[config.mk]
export PLATFORM = asap7
export DESIGN_NAME = unidade_funcional
export DESIGN_NICKNAME = d
export VERILOG_FILES = /design/src/rtl/unidade_funcional.sv
export SDC_FILE = /design/constraint.sdc
export NUM_CORES = 1
export LEC_CHECK = 0
export ABC_AREA = 0
export BUFFER_PORTS_ARGS = -buffer_cell BUFx2_ASAP7_75t_R
export CAP_MARGIN = 20
export CELL_PAD_IN_SITES_DETAIL_PLACEMENT = 0
export CELL_PAD_IN_SITES_GLOBAL_PLACEMENT = 1
export CORE_ASPECT_RATIO = 1.75
export CORE_MARGIN = 0.75
export CORE_UTILIZATION = 48
export CORNER = TC
export CTS_CLUSTER_SIZE = 25
export DETAILED_ROUTE_END_ITERATION = 8
export PLACE_DENSITY = 0.85
export SLEW_MARGIN = 20
export SYNTH_ARGS = -nofsm -noshare
export SYNTH_HDL_FRONTEND = slang
export SYNTH_SLANG_ARGS = --single-unit
[constraint.sdc]
# times in ps, capacitances in fF
create_clock -name Clock -period 800 [get_ports Clock]
set_clock_uncertainty 10 [all_clocks]
set_input_delay 160 -clock Clock [delete_from_list [all_inputs] [get_ports Clock]]
set_output_delay 160 -clock Clock [all_outputs]
set_load 0.5 [all_outputs]
[src/rtl/unidade_funcional.sv]
// -----------------------------------------------------------------------------
// unidade_funcional
// Adder-class functional unit of the Tomasulo core. It takes one issued
// instruction from the adder reservation station and reads both source
// operands from R1..R7. The result is computed over a fixed latency. When the
// operation finishes, done pulses for one cycle together with the result, the
// instruction word and the RS-line tag.
//
// Parameters
//   WIDTH    data / instruction width (instruction fields assume 16 bits)
//   LATENCY  cycles from the accept edge to the done edge, 1..15
//
// Ports
//   Clock        system clock, rising edge
//   Reset        asynchronous, active-high reset
//   R1..R7       architectural register values (R0 reads as zero)
//   instruction  issued instruction: [3:0] opcode, [6:4] Rx, [9:7] Ry,
//                [12:10] Rz, [15:10] imm6 for ld/sd
//   enable       issue strobe for instruction/tagIn
//   tagIn        RS line of the issued instruction
//   tagOut       RS line of the completed instruction
//   done         one-cycle completion pulse
//   doneInst     completed instruction word
//   dout         result
//   disponivel   unit idle, an issue is accepted this cycle
//   ovf          signed overflow of add/sub (only with UF_OVERFLOW_EN)
//
// Optional feature macro: UF_OVERFLOW_EN adds the ovf output.
// -----------------------------------------------------------------------------
module unidade_funcional #(
    parameter int WIDTH   = 16,
    parameter int LATENCY = 2
) (
    input  logic             Clock,
    input  logic             Reset,
    input  logic [WIDTH-1:0] R1,
    input  logic [WIDTH-1:0] R2,
    input  logic [WIDTH-1:0] R3,
    input  logic [WIDTH-1:0] R4,
    input  logic [WIDTH-1:0] R5,
    input  logic [WIDTH-1:0] R6,
    input  logic [WIDTH-1:0] R7,
    input  logic [WIDTH-1:0] instruction,
    input  logic             enable,
    input  logic [2:0]       tagIn,
    output logic [2:0]       tagOut,
    output logic             done,
    output logic [WIDTH-1:0] doneInst,
    output logic [WIDTH-1:0] dout,
    output logic             disponivel
`ifdef UF_OVERFLOW_EN
   ,output logic             ovf
`endif
);

    localparam logic [3:0] OP_ADD = 4'b0000;
    localparam logic [3:0] OP_SUB = 4'b0001;
    localparam logic [3:0] OP_AND = 4'b0100;

    // Result of the latched operation. An unknown opcode is treated as
    // ld/sd address generation: the base is Ry and the offset is imm6,
    // sign-extended to the full width.
    function automatic logic [WIDTH-1:0] alu_result(
        input logic [3:0]       op,
        input logic [WIDTH-1:0] x,
        input logic [WIDTH-1:0] y,
        input logic [5:0]       imm
    );
        logic [WIDTH-1:0] r;
        case (op)
            OP_ADD:  r = y + x;
            OP_SUB:  r = y - x;
            OP_AND:  r = y & x;
            default: r = y + {{(WIDTH-6){imm[5]}}, imm};
        endcase
        return r;
    endfunction

`ifdef UF_OVERFLOW_EN
    // Signed two's-complement overflow. For a sum, the operands have the
    // same sign but the result sign differs. For a difference (y - x), the
    // operands have different signs and the result sign differs from y.
    function automatic logic alu_ovf(
        input logic [3:0]       op,
        input logic [WIDTH-1:0] x,
        input logic [WIDTH-1:0] y,
        input logic [WIDTH-1:0] r
    );
        logic v;
        case (op)
            OP_ADD:  v = (x[WIDTH-1] == y[WIDTH-1]) && (r[WIDTH-1] != y[WIDTH-1]);
            OP_SUB:  v = (x[WIDTH-1] != y[WIDTH-1]) && (r[WIDTH-1] != y[WIDTH-1]);
            default: v = 1'b0;
        endcase
        return v;
    endfunction
`endif

    logic [WIDTH-1:0] op_x_s;
    logic [WIDTH-1:0] op_y_s;
    logic [WIDTH-1:0] result_s;

    logic             busy_r;
    logic [3:0]       count_r;
    logic [WIDTH-1:0] inst_r;
    logic [2:0]       tag_r;
    logic [WIDTH-1:0] opx_r;
    logic [WIDTH-1:0] opy_r;
    logic             done_r;
    logic [WIDTH-1:0] dout_r;
    logic [WIDTH-1:0] done_inst_r;
    logic [2:0]       tag_out_r;
`ifdef UF_OVERFLOW_EN
    logic             ovf_r;
`endif

    // Rx operand mux (select 0 is the hard-wired zero register).
    always_comb begin
        op_x_s = '0;
        case (instruction[6:4])
            3'd1:    op_x_s = R1;
            3'd2:    op_x_s = R2;
            3'd3:    op_x_s = R3;
            3'd4:    op_x_s = R4;
            3'd5:    op_x_s = R5;
            3'd6:    op_x_s = R6;
            3'd7:    op_x_s = R7;
            default: op_x_s = '0;
        endcase
    end

    // Ry operand mux (select 0 is the hard-wired zero register).
    always_comb begin
        op_y_s = '0;
        case (instruction[9:7])
            3'd1:    op_y_s = R1;
            3'd2:    op_y_s = R2;
            3'd3:    op_y_s = R3;
            3'd4:    op_y_s = R4;
            3'd5:    op_y_s = R5;
            3'd6:    op_y_s = R6;
            3'd7:    op_y_s = R7;
            default: op_y_s = '0;
        endcase
    end

    // Result of the in-flight operation, computed from the captured operands.
    always_comb begin
        result_s = alu_result(inst_r[3:0], opx_r, opy_r, inst_r[15:10]);
    end

    // Issue, countdown and completion. The unit accepts a new issue only when
    // idle, so an enable while busy is simply dropped.
    always_ff @(posedge Clock or posedge Reset) begin
        if (Reset) begin
            busy_r      <= 1'b0;
            count_r     <= 4'd0;
            inst_r      <= '0;
            tag_r       <= 3'd0;
            opx_r       <= '0;
            opy_r       <= '0;
            done_r      <= 1'b0;
            dout_r      <= '0;
            done_inst_r <= '0;
            tag_out_r   <= 3'd0;
`ifdef UF_OVERFLOW_EN
            ovf_r       <= 1'b0;
`endif
        end else begin
            done_r <= 1'b0;
            if (!busy_r) begin
                if (enable) begin
                    busy_r  <= 1'b1;
                    count_r <= 4'(LATENCY);
                    inst_r  <= instruction;
                    tag_r   <= tagIn;
                    opx_r   <= op_x_s;
                    opy_r   <= op_y_s;
                end else begin
                    count_r <= 4'd0;
                end
            end else if (count_r == 4'd1) begin
                // The count expires on this edge: publish the result and free
                // the unit, so that the next issue is taken at the following edge.
                busy_r      <= 1'b0;
                count_r     <= 4'd0;
                done_r      <= 1'b1;
                dout_r      <= result_s;
                done_inst_r <= inst_r;
                tag_out_r   <= tag_r;
`ifdef UF_OVERFLOW_EN
                ovf_r       <= alu_ovf(inst_r[3:0], opx_r, opy_r, result_s);
`endif
            end else begin
                count_r <= count_r - 4'd1;
            end
        end
    end

    assign disponivel = ~busy_r;
    assign done       = done_r;
    assign dout       = dout_r;
    assign doneInst   = done_inst_r;
    assign tagOut     = tag_out_r;
`ifdef UF_OVERFLOW_EN
    assign ovf        = ovf_r;
`endif

endmodule

After elaboration in Yosys (flattened, before gate mapping):

Cells that the tools add are included.

* bits in registers: 92
* output and inout bits: 37

* $add $sub $neg: 4
* eq/ne operators: 17
* multiplexer cells: 11
* bitwise operators: 2
* reduce and logical (&&, ||, !) cells: 3

Operator list (count)
* 16-bit case mux with 7 select lines: 2
* 16-bit case mux with 3 select lines: 1
* 16-bit adder: 2
* 3-bit equality test, second input constant: 8
* 16-bit AND: 1
* 16-bit subtractor: 1
* 3-bit by 2-bit equality test with 1-bit output, second input constant: 4
* 4-bit by 1-bit equality test with 1-bit output, second input constant: 2
* 4-bit two-way mux: 2
* 3-bit by 1-bit equality test with 1-bit output, second input constant: 2
* 1-bit two-way mux: 5
* 4-bit by 3-bit equality test with 1-bit output, second input constant: 1
* 4-bit logical NOT: 1
* 2-bit AND reduction: 2
* 4-bit by 1-bit subtractor with 4-bit output, second input constant: 1
* 2-bit two-way mux: 1
* 1-bit NOT: 1

Logic depth before layout (Yosys ltp):

Gate-level depths: netlist (run 1).

* depth in word-level cells: 3
* mapped depth: 13
* gate-level depth less buffers: 11

Least setup slack after synthesis (run 1):

No wires, ideal clock.

* path kind: register to register
* start point: register inst_r[3]
* end point: register dout_r[8] (netlist: dout[8])
* library setup time: 25.7 ps
* arrival: 411.9 ps
* data required time: 764.3 ps
* path slack: 352.4 ps
* stages on the path, launching flop included: 14
* buffers on the path: 2
* cells stage by stage: DFFASRHQNx1 > BUFx6f > AND3x4 > BUFx3 > NAND2x1 > OA21x2 > FAx1 > MAJx2 > MAJx2 > OA31x2 > OA31x2 > XOR2x2 > OA211x2 > AOI21x1

* longest elaborated chain between the ends: 2
* elaborated cells on any way between the ends: 4

Ends and longest elaborated chain
* start, declared: line 105 `logic [WIDTH-1:0] inst_r;`
* start signal, assigned: line 175 `inst_r <= instruction;`
* 4-bit by 3-bit equality test with 1-bit output, or another cell as far along: line 70 `case (op)`
* 16-bit case mux with 3 select lines (*): line 70
* end signal, assigned: line 188 `dout_r <= result_s;`
* end, declared: line 110 `logic [WIDTH-1:0] dout_r;`

Mark *: on every way between the ends. The rest lies on a longest branch, timed or not.
A chain may end at the register's enable or synchronous reset.

Worst setup path in the final report (run 1):

* start point: register inst_r[1]
* end point: register dout_r[12] (netlist: dout[12])

Same word-level chain as after synthesis.

==> impl_results.rst, run 1 <==
.. list-table::
   :header-rows: 1

   * - Metric
     - Value
   * - Final weighted congestion of routability-driven global placement
     - roughly 0.64
   * - Kind of cell with the highest combined delay on the critical path
     - simple AND/OR/NAND/NOR gates
   * - Minimum setup slack among reg-to-reg paths
     - between 200 and 300 ps
   * - DRT M2 WL
     - just under 900 um
   * - Startpoint type of the worst setup path
     - flop
   * - Wire length of the first global-routing pass
     - just over 4000 um
   * - RSZ-0062 raised after global routing
     - no
   * - WL M4
     - between 200 and 300 um
   * - MaxCap Viol Count
     - 0
   * - Fin. Hold Viols
     - 0
   * - Sequential-to-total area share from yosys stat
     - between 30 and 40%
   * - Nets
     - between 1000 and 1500
   * - Share of async-settable or async-resettable flops after synthesis
     - 100.0%
   * - Cell total after placement
     - 1123
   * - Vias in the first global route
     - a little over 8000
   * - X dimension of the die
     - between 10 and 15 um
   * - Leading register cell type out of synthesis
     - DFFASRHQNx1_ASAP7_75t_R
   * - CTS tree
     - done
   * - Final design instance area without fill
     - 124.4 sq um
   * - M3 Routed Length
     - between 1000 and 1500 um
   * - Residual DRC
     - 0
   * - Post-route non-filler standard cell count
     - 1141
   * - Syn_area_per_cell
     - ~0.14 sq um
   * - Cell count after synthesis
     - approximately 770
   * - Number of primary I/O pins
     - around 170
   * - Flip-flop and latch count after synthesis
     - 92
   * - Worst stage delay on the critical path
     - between 90 and 100 ps
   * - Reg clk slew, reported paths
     - 32 ps
   * - Pre-antenna DRT Iters
     - 4
   * - Post-DRT Antenna Nets
     - 0
   * - Kind of critical path
     - flop to flop
   * - Number of hold buffers added after cts
     - 0
   * - Die outline height
     - 21.04 um
   * - Leakage power total
     - around 86 nW
   * - Yosys warnings
     - 1
   * - Initial detailed-routing violation count
     - 242
   * - Areal power density over the cells
     - 8271 mW/mm^2
   * - Sum of buffers and inverters on the critical path
     - 0
   * - Area enclosed by the die boundary
     - about 270 sq um
   * - Setup violations, final
     - 0
   * - H-tree depth reported by CTS
     - 3
   * - Input/output buffers
     - 170
   * - FF-to-FF Start
     - inst_r[1]
   * - Worst max-slew margin expressed relative to the limit
     - a little under two fifths
   * - Result of the run
     - finished, final reports clean
   * - Worst-skew pair later-pin latency
     - approximately 70 ps
   * - Routed via count divided by cell count
     - between 7 and 8
   * - Final Max Slew Viols
     - 0
   * - Buffers inserted during post-CTS setup optimization
     - 0
   * - Cell area after synthesis
     - approximately 100 sq um
   * - Root buffer cell
     - BUFx4_ASAP7_75t_R
   * - Cell count of the worst reg-to-reg path
     - 11
   * - Capture endpoint of the worst hold path
     - dout[10]
   * - Count of vias placed by the detailed router
     - between 8000 and 9000
   * - Count of antenna diodes in the layout
     - 0
   * - Cell area reported after detailed placement
     - roughly 120 sq um
   * - Count of clock tree sinks
     - 92
   * - Highest net fanout along the worst path
     - 10
   * - Count of different cell masters after synthesis
     - 50
   * - Worst Setup Slack, final
     - ~290 ps
   * - Uppermost metal layer occupied by signal nets
     - M5
   * - Share of final-layout standard cells stronger than drive strength 1
     - a little over two fifths
   * - Worst-case setup slack after placement
     - around 300 ps
   * - Worst hold path class
     - flop to flop
   * - Worst VDD drop
     - ~0.0030 V
   * - Standard cell with the maximum stage delay on the critical path
     - DFFASRHQNx1_ASAP7_75t_R
   * - Hold Path Stages
     - 1
   * - WL final
     - around 2700 um
   * - Terminus of the critical flop-to-flop path
     - dout[12]
   * - Critical path data arrival time
     - about 550 ps
   * - Congestion Overflow GR
     - 0
   * - Top achievable clock speed
     - between 1500 and 2000 MHz
   * - Cell row count
     - 72
   * - Global-route total usage across every layer
     - between 10% and 20%
   * - Largest net degree at the start of global routing
     - 79
   * - Number of clock buffers inserted by TritonCTS
     - 9
   * - Routed len/inst
     - 2.337 um
   * - Maximum buffer depth of the clock tree
     - 2
   * - Part of the cycle the worst path needs
     - around 64%
   * - Critical Path, Cell by Cell
     - AND4x1 -> AOI22x1 -> OA21x2 -> FAx1 -> MAJx2 -> MAJx2 -> OA31x2 -> NOR3x1 -> NOR2x1 -> AND4x1 -> OA31x2
   * - Area overhead of the layout relative to synthesis
     - 18.81%
   * - Hold wc startpoint
     - dout[10]
   * - Minimum period implied by the final worst setup slack
     - a little over 500 ps
   * - Transition time at the pin with the least slew margin
     - 200.5 ps
   * - Post-cts repair resize count
     - 0
   * - Setup TNS
     - 0 ps
   * - Min Hold Slack
     - 45.85 ps
   * - Core Footprint
     - 216.3 sq um
   * - Required time of the critical path
     - about 840 ps
   * - Initial core utilization
     - between 40% and 50%
   * - Estimated wirelength of the detail-placed design
     - about 2100 um
   * - Category of the worst setup path capture point
     - flop
[where the power goes]
group | internal, mW | leakage, nW | total [mW] | switching [mW]
logic | 0.341 | 66.8 | 0.623 | 0.282
registers | 0.239 | 17.2 | 0.319 | 0.0790
clock network | 0.0354 | 2.42 | 0.0876 | 0.0523
total | 0.616 | 86.4 | 1.03 | 0.413
[registers in the layout, indices dropped and copies added (netlist names)]
| register | flops |
|---|---|
| opx_r | 16 |
| dout | 16 |
| opy_r | 16 |
| tag_r | 3 |
| busy_r | 1 |
| doneInst | 16 |
| tagOut | 3 |
| done | 1 |
| inst_r | 16 |
| count_r | 4 |
[Yosys cell counts, types with 7 or more instances]
library cell	instances	area (sq um)
AND2x2_ASAP7_75t_R	18	1.575
AND3x1_ASAP7_75t_R	33	2.887
AND4x1_ASAP7_75t_R	8	0.8165
AO21x1_ASAP7_75t_R	23	2.012
AO222x2_ASAP7_75t_R	32	5.599
AO22x1_ASAP7_75t_R	28	3.674
AO32x1_ASAP7_75t_R	36	4.199
AOI21x1_ASAP7_75t_R	17	1.983
BUFx2_ASAP7_75t_R	40	2.916
DFFASRHQNx1_ASAP7_75t_R	92	34.88
INVx1_ASAP7_75t_R	87	3.805
MAJx2_ASAP7_75t_R	11	1.443
NAND2x1_ASAP7_75t_R	59	5.161
NOR2x1_ASAP7_75t_R	10	0.8748
OA211x2_ASAP7_75t_R	19	2.216
OA21x2_ASAP7_75t_R	87	8.879
OR2x2_ASAP7_75t_R	10	0.8748
OR3x1_ASAP7_75t_R	23	2.012
OR4x1_ASAP7_75t_R	36	3.674
XNOR2x2_ASAP7_75t_R	22	3.528
XOR2x2_ASAP7_75t_R	7	1.123
[cells in the final DEF (no fill, tap or decap), types with 11 or more instances in the layout]
master	synthesis	layout
INVx1_ASAP7_75t_R	87	85
OR3x1_ASAP7_75t_R	23	23
AO222x2_ASAP7_75t_R	32	32
OA21x2_ASAP7_75t_R	87	87
TIEHIx1_ASAP7_75t_R	1	92
AND3x1_ASAP7_75t_R	33	33
AO32x1_ASAP7_75t_R	36	36
NAND2x1_ASAP7_75t_R	59	59
XNOR2x2_ASAP7_75t_R	22	22
AOI21x1_ASAP7_75t_R	17	17
AO22x1_ASAP7_75t_R	28	28
MAJx2_ASAP7_75t_R	11	11
AND2x2_ASAP7_75t_R	18	18
OA211x2_ASAP7_75t_R	19	19
BUFx2_ASAP7_75t_R	40	170
DFFASRHQNx1_ASAP7_75t_R	92	92
AO21x1_ASAP7_75t_R	23	23
OR4x1_ASAP7_75t_R	36	36
[cell type report]
cell class / instances / area, sq um
multi-input cells: 533 / 61.51
flip-flops and latches: 92 / 34.88
repair buffers: 176 / 13.38
clock inverters: 5 / 1.166
clock buffers: 11 / 1.327
fillers: 1224 / 91.85
tie cells: 92 / 4.024
inverters: 88 / 3.907
well taps: 144 / 4.199
[metal layers]
metal  track usage (%)  vias up
M1                   -     3209
M5               4.649        0
M3               26.32      675
M2               24.04     4752
M6                   0        0
M7                   0        -
M4               4.047      138
[cells by family after synthesis]
group	Yosys count	synth area share (%)
AO/OA/AOI/OAI	266	31.17
XOR/XNOR	32	4.944
adder cells (fa/ha/maj)	15	1.991
buffers and inverters	140	7.896
flip-flops	92	33.31
other	1	0.04178
AND/OR/NAND/NOR	220	20.65
[worst max path at each step]
stage	startpoint	endpoint	depth (start not counted)
5_1_grt	inst_r[1]	dout[12]	11
3_3_place_gp	inst_r[1]	dout[8]	11
6_report	inst_r[1]	dout[12]	11
3_5_place_dp	inst_r[1]	dout[8]	11
4_1_cts	inst_r[1]	dout[12]	11
2_1_floorplan	inst_r[3]	dout[8]	13
[metrics by stage]
| stage | utilization [%] | total power, mW |
|---|---|---|
| floorplan | - | 0.8659 |
| global placement | 56.07 | 0.9400 |
| detailed placement | 56.07 | 0.9445 |
| CTS | 57.23 | 1.030 |
| global route | 57.52 | 1.068 |
| finish | 57.52 | 1.029 |
Power figures use the tool's default switching activity.
==> run 2, diff against run 1 <==
Settings changed: ABC_AREA 0 to 1, CORE_UTILIZATION 48 to 44, PLACE_DENSITY 0.85 to 0.8.
Clock period 800 ps to 510 ps, I/O delays scaled along.
==> impl_results.rst, run 2 <==
.. list-table::
   :header-rows: 1

   * - Metric
     - Value
   * - Global routing's busiest layer
     - M3
   * - Number of clock buffers inserted by TritonCTS
     - 9
   * - MaxCap Viol Count
     - 0
   * - Pre-antenna DRT Iters
     - 4
   * - Most frequent cells in the layout
     - BUFx2_ASAP7_75t_R, INVx1_ASAP7_75t_R, AO21x1_ASAP7_75t_R
   * - Initial core utilization
     - between 40 and 50%
   * - Global-route M3 utilization
     - a little over a quarter
   * - Portion of synthesized cell area occupied by the leading cell type
     - around a third
   * - Critical path data arrival time
     - about 490 ps
   * - Setup TNS
     - 0 ps
   * - Flip-flop and latch count after synthesis
     - 92
   * - Worst Setup Slack, final
     - approximately 57 ps
   * - Worst-skew pair later-pin latency
     - roughly 69 ps
   * - Library cell occupying the most area in the post-synthesis netlist
     - DFFASRHQNx1_ASAP7_75t_R
   * - Minimum period implied by the final worst setup slack
     - about 450 ps
   * - Global routing M4 resource utilization
     - 3.500%
   * - Minimum setup slack among reg-to-reg paths
     - roughly 57 ps
   * - Count of clock tree sinks
     - 92
   * - Core Footprint
     - around 250 sq um
   * - Routed via count divided by cell count
     - roughly 7.1
   * - Root buffer cell
     - BUFx4_ASAP7_75t_R
   * - Number of primary I/O pins
     - 171
   * - Part of the cycle the worst path needs
     - between 80% and 90%
   * - Number of hold buffers added after cts
     - 0
   * - Cell area reported after detailed placement
     - around 130 sq um
   * - Top cells by area in the synthesized netlist
     - DFFASRHQNx1_ASAP7_75t_R, AO21x1_ASAP7_75t_R, NOR2x1_ASAP7_75t_R
   * - Residual DRC
     - 0
   * - RSZ-0062 raised after global routing
     - no
   * - Final weighted congestion of routability-driven global placement
     - between 0.6 and 0.7
   * - Global-route total usage across every layer
     - between 10% and 20%
   * - Worst max-slew margin expressed relative to the limit
     - between 30% and 40%
   * - FF-to-FF Start
     - inst_r[1]
   * - Final Max Slew Viols
     - 0
   * - Estimated wirelength of the detail-placed design
     - between 2000 and 2500 um
   * - Result of the run
     - finished, final reports clean
   * - Global routing M2 resource utilization
     - 24.09%
   * - Power Total
     - between 1.5 and 2 mW
   * - Leading register cell type out of synthesis
     - DFFASRHQNx1_ASAP7_75t_R
   * - Final design instance area without fill
     - 130.5 sq um
   * - Highest net fanout along the worst path
     - 6
   * - Congestion Overflow GR
     - 0
   * - H-tree depth reported by CTS
     - 3
   * - Worst-case setup slack after placement
     - 61.09 ps
   * - Count of different cell masters after synthesis
     - 39
   * - Finished Core Util
     - between 50% and 60%
   * - Cell total after placement
     - ~1300
   * - Vias in the first global route
     - just under 9000
   * - Count of antenna diodes in the layout
     - 0
   * - Routed len/inst
     - roughly 2.2 um
   * - CTS tree
     - done
   * - Kind of critical path
     - flop to flop
   * - Transition time at the pin with the least slew margin
     - 205.7 ps
   * - Share of final-layout standard cells stronger than drive strength 1
     - a little over a quarter
   * - Areal power density over the cells
     - between 10000 and 15000 mW/mm^2
   * - Most common library cells after synthesis
     - INVx1_ASAP7_75t_R, AO21x1_ASAP7_75t_R, DFFASRHQNx1_ASAP7_75t_R, NOR2x1_ASAP7_75t_R, AO32x1_ASAP7_75t_R
   * - Cell count after synthesis
     - just under 900
   * - Post-cts repair resize count
     - 0
   * - Cell count of the worst reg-to-reg path
     - 14
   * - Wire length of the first global-routing pass
     - roughly 4500 um
   * - Category of the worst setup path capture point
     - flop
   * - Post-route non-filler standard cell count
     - about 1300
   * - Worst hold path class
     - input port to asynchronous set/reset pin
   * - Startpoint type of the worst setup path
     - flop
   * - Syn_area_per_cell
     - ~0.12 sq um
   * - Count of vias placed by the detailed router
     - 9140
   * - Reg clk slew, reported paths
     - 30 ps
   * - Cell row count
     - 77
   * - Setup violations, final
     - 0
   * - Min Hold Slack
     - 36.19 ps
   * - Yosys warnings
     - 1
   * - Most numerous cell in the Yosys netlist
     - INVx1_ASAP7_75t_R
   * - Required time of the critical path
     - between 500 and 600 ps
   * - Leakage power total
     - between 80 and 90 nW
   * - Buffers inserted during post-CTS setup optimization
     - 0
   * - Fin. Hold Viols
     - 0
   * - Worst VDD drop
     - 0.003481 V
   * - Top achievable clock speed
     - 2207 MHz
   * - WL final
     - around 2900 um
   * - Cell area after synthesis
     - approximately 110 sq um
   * - Die outline height
     - about 22 um
   * - X dimension of the die
     - ~13 um
   * - Maximum buffer depth of the clock tree
     - 2
   * - Most common library cell in the layout ignoring fill and taps
     - BUFx2_ASAP7_75t_R
   * - Post-DRT Antenna Nets
     - 0
   * - Initial detailed-routing violation count
     - ~250
   * - Nets
     - around 1300
   * - Area enclosed by the die boundary
     - around 300 sq um
   * - Sequential-to-total area share from yosys stat
     - between 30% and 40%
   * - Share of async-settable or async-resettable flops after synthesis
     - 100.0%
   * - Terminus of the critical flop-to-flop path
     - dout[10]
   * - Input/output buffers
     - 170
   * - Area overhead of the layout relative to synthesis
     - 18.66%
   * - Largest net degree at the start of global routing
     - 56
run 2: cell count changes after synthesis, moves of 33 or more:
cell | previous run | this run
AO21x1_ASAP7_75t_R | 23 | 105
NOR2x1_ASAP7_75t_R | 10 | 92
OAI21x1_ASAP7_75t_R | 6 | 39
OA21x2_ASAP7_75t_R | 87 | 29
INVx1_ASAP7_75t_R | 87 | 124
run 2: final cells by class:
type,instances,area (sq um)
tie cells,92,4.024
clock inverters,5,0.7290
repair buffers,179,13.30
flip-flops and latches,92,34.88
clock buffers,10,1.123
fillers,1486,117.6
well taps,154,4.491
multi-input cells,618,66.05
inverters,130,5.876
run 2: worst max-delay path by stage:
stage | from | endpoint | slack (ps) | cells after the start
after floorplan | inst_r[3] | dout[10] | 83 | 13
after global placement | inst_r[3] | dout[14] | 64 | 14
after detailed placement | inst_r[3] | dout[14] | 61 | 14
after CTS | inst_r[1] | dout[10] | 58 | 14
after global routing | inst_r[1] | dout[10] | 34 | 14
final | inst_r[1] | dout[10] | 57 | 14
run 2: critical path, stage by stage, from the launching register on:
cell and delay [ps]:
DFFASRHQNx1_ASAP7_75t_R 77, INVx2_ASAP7_75t_R 23, NOR2x1_ASAP7_75t_R 29, INVx1_ASAP7_75t_R 14, OR3x1_ASAP7_75t_R 32, NAND3x1_ASAP7_75t_R 21, INVx1_ASAP7_75t_R 17, FAx1_ASAP7_75t_R 34
NOR3x1_ASAP7_75t_R 30, OAI21x1_ASAP7_75t_R 30, OAI21x1_ASAP7_75t_R 26, NAND2x2_ASAP7_75t_R 24, AND3x1_ASAP7_75t_R 30, OAI21x1_ASAP7_75t_R 12, AOI22x1_ASAP7_75t_R 21
run 2: cells by family after synthesis:
kind of cell	synth area share [%]
compound gates	32.71
simple gates	24.57
buf+inv	8.169
flops	31.72
xor+xnor	2.480
fa+ha+maj	0.3050
other cells	0.03978
run 2: metal layers:
layer  routed length, um  vias up
M3                  1531      634
M2                   941     4895
M6                     0        0
M7                     0        -
M1                     -     3503
M5                    97        0
M4                   296      108
run 2: where the power goes:
group	internal, mW	total [mW]	switching [mW]
clock network	0.0464	0.124	0.0780
logic	0.573	1.38	0.805
registers	0.354	0.446	0.0926
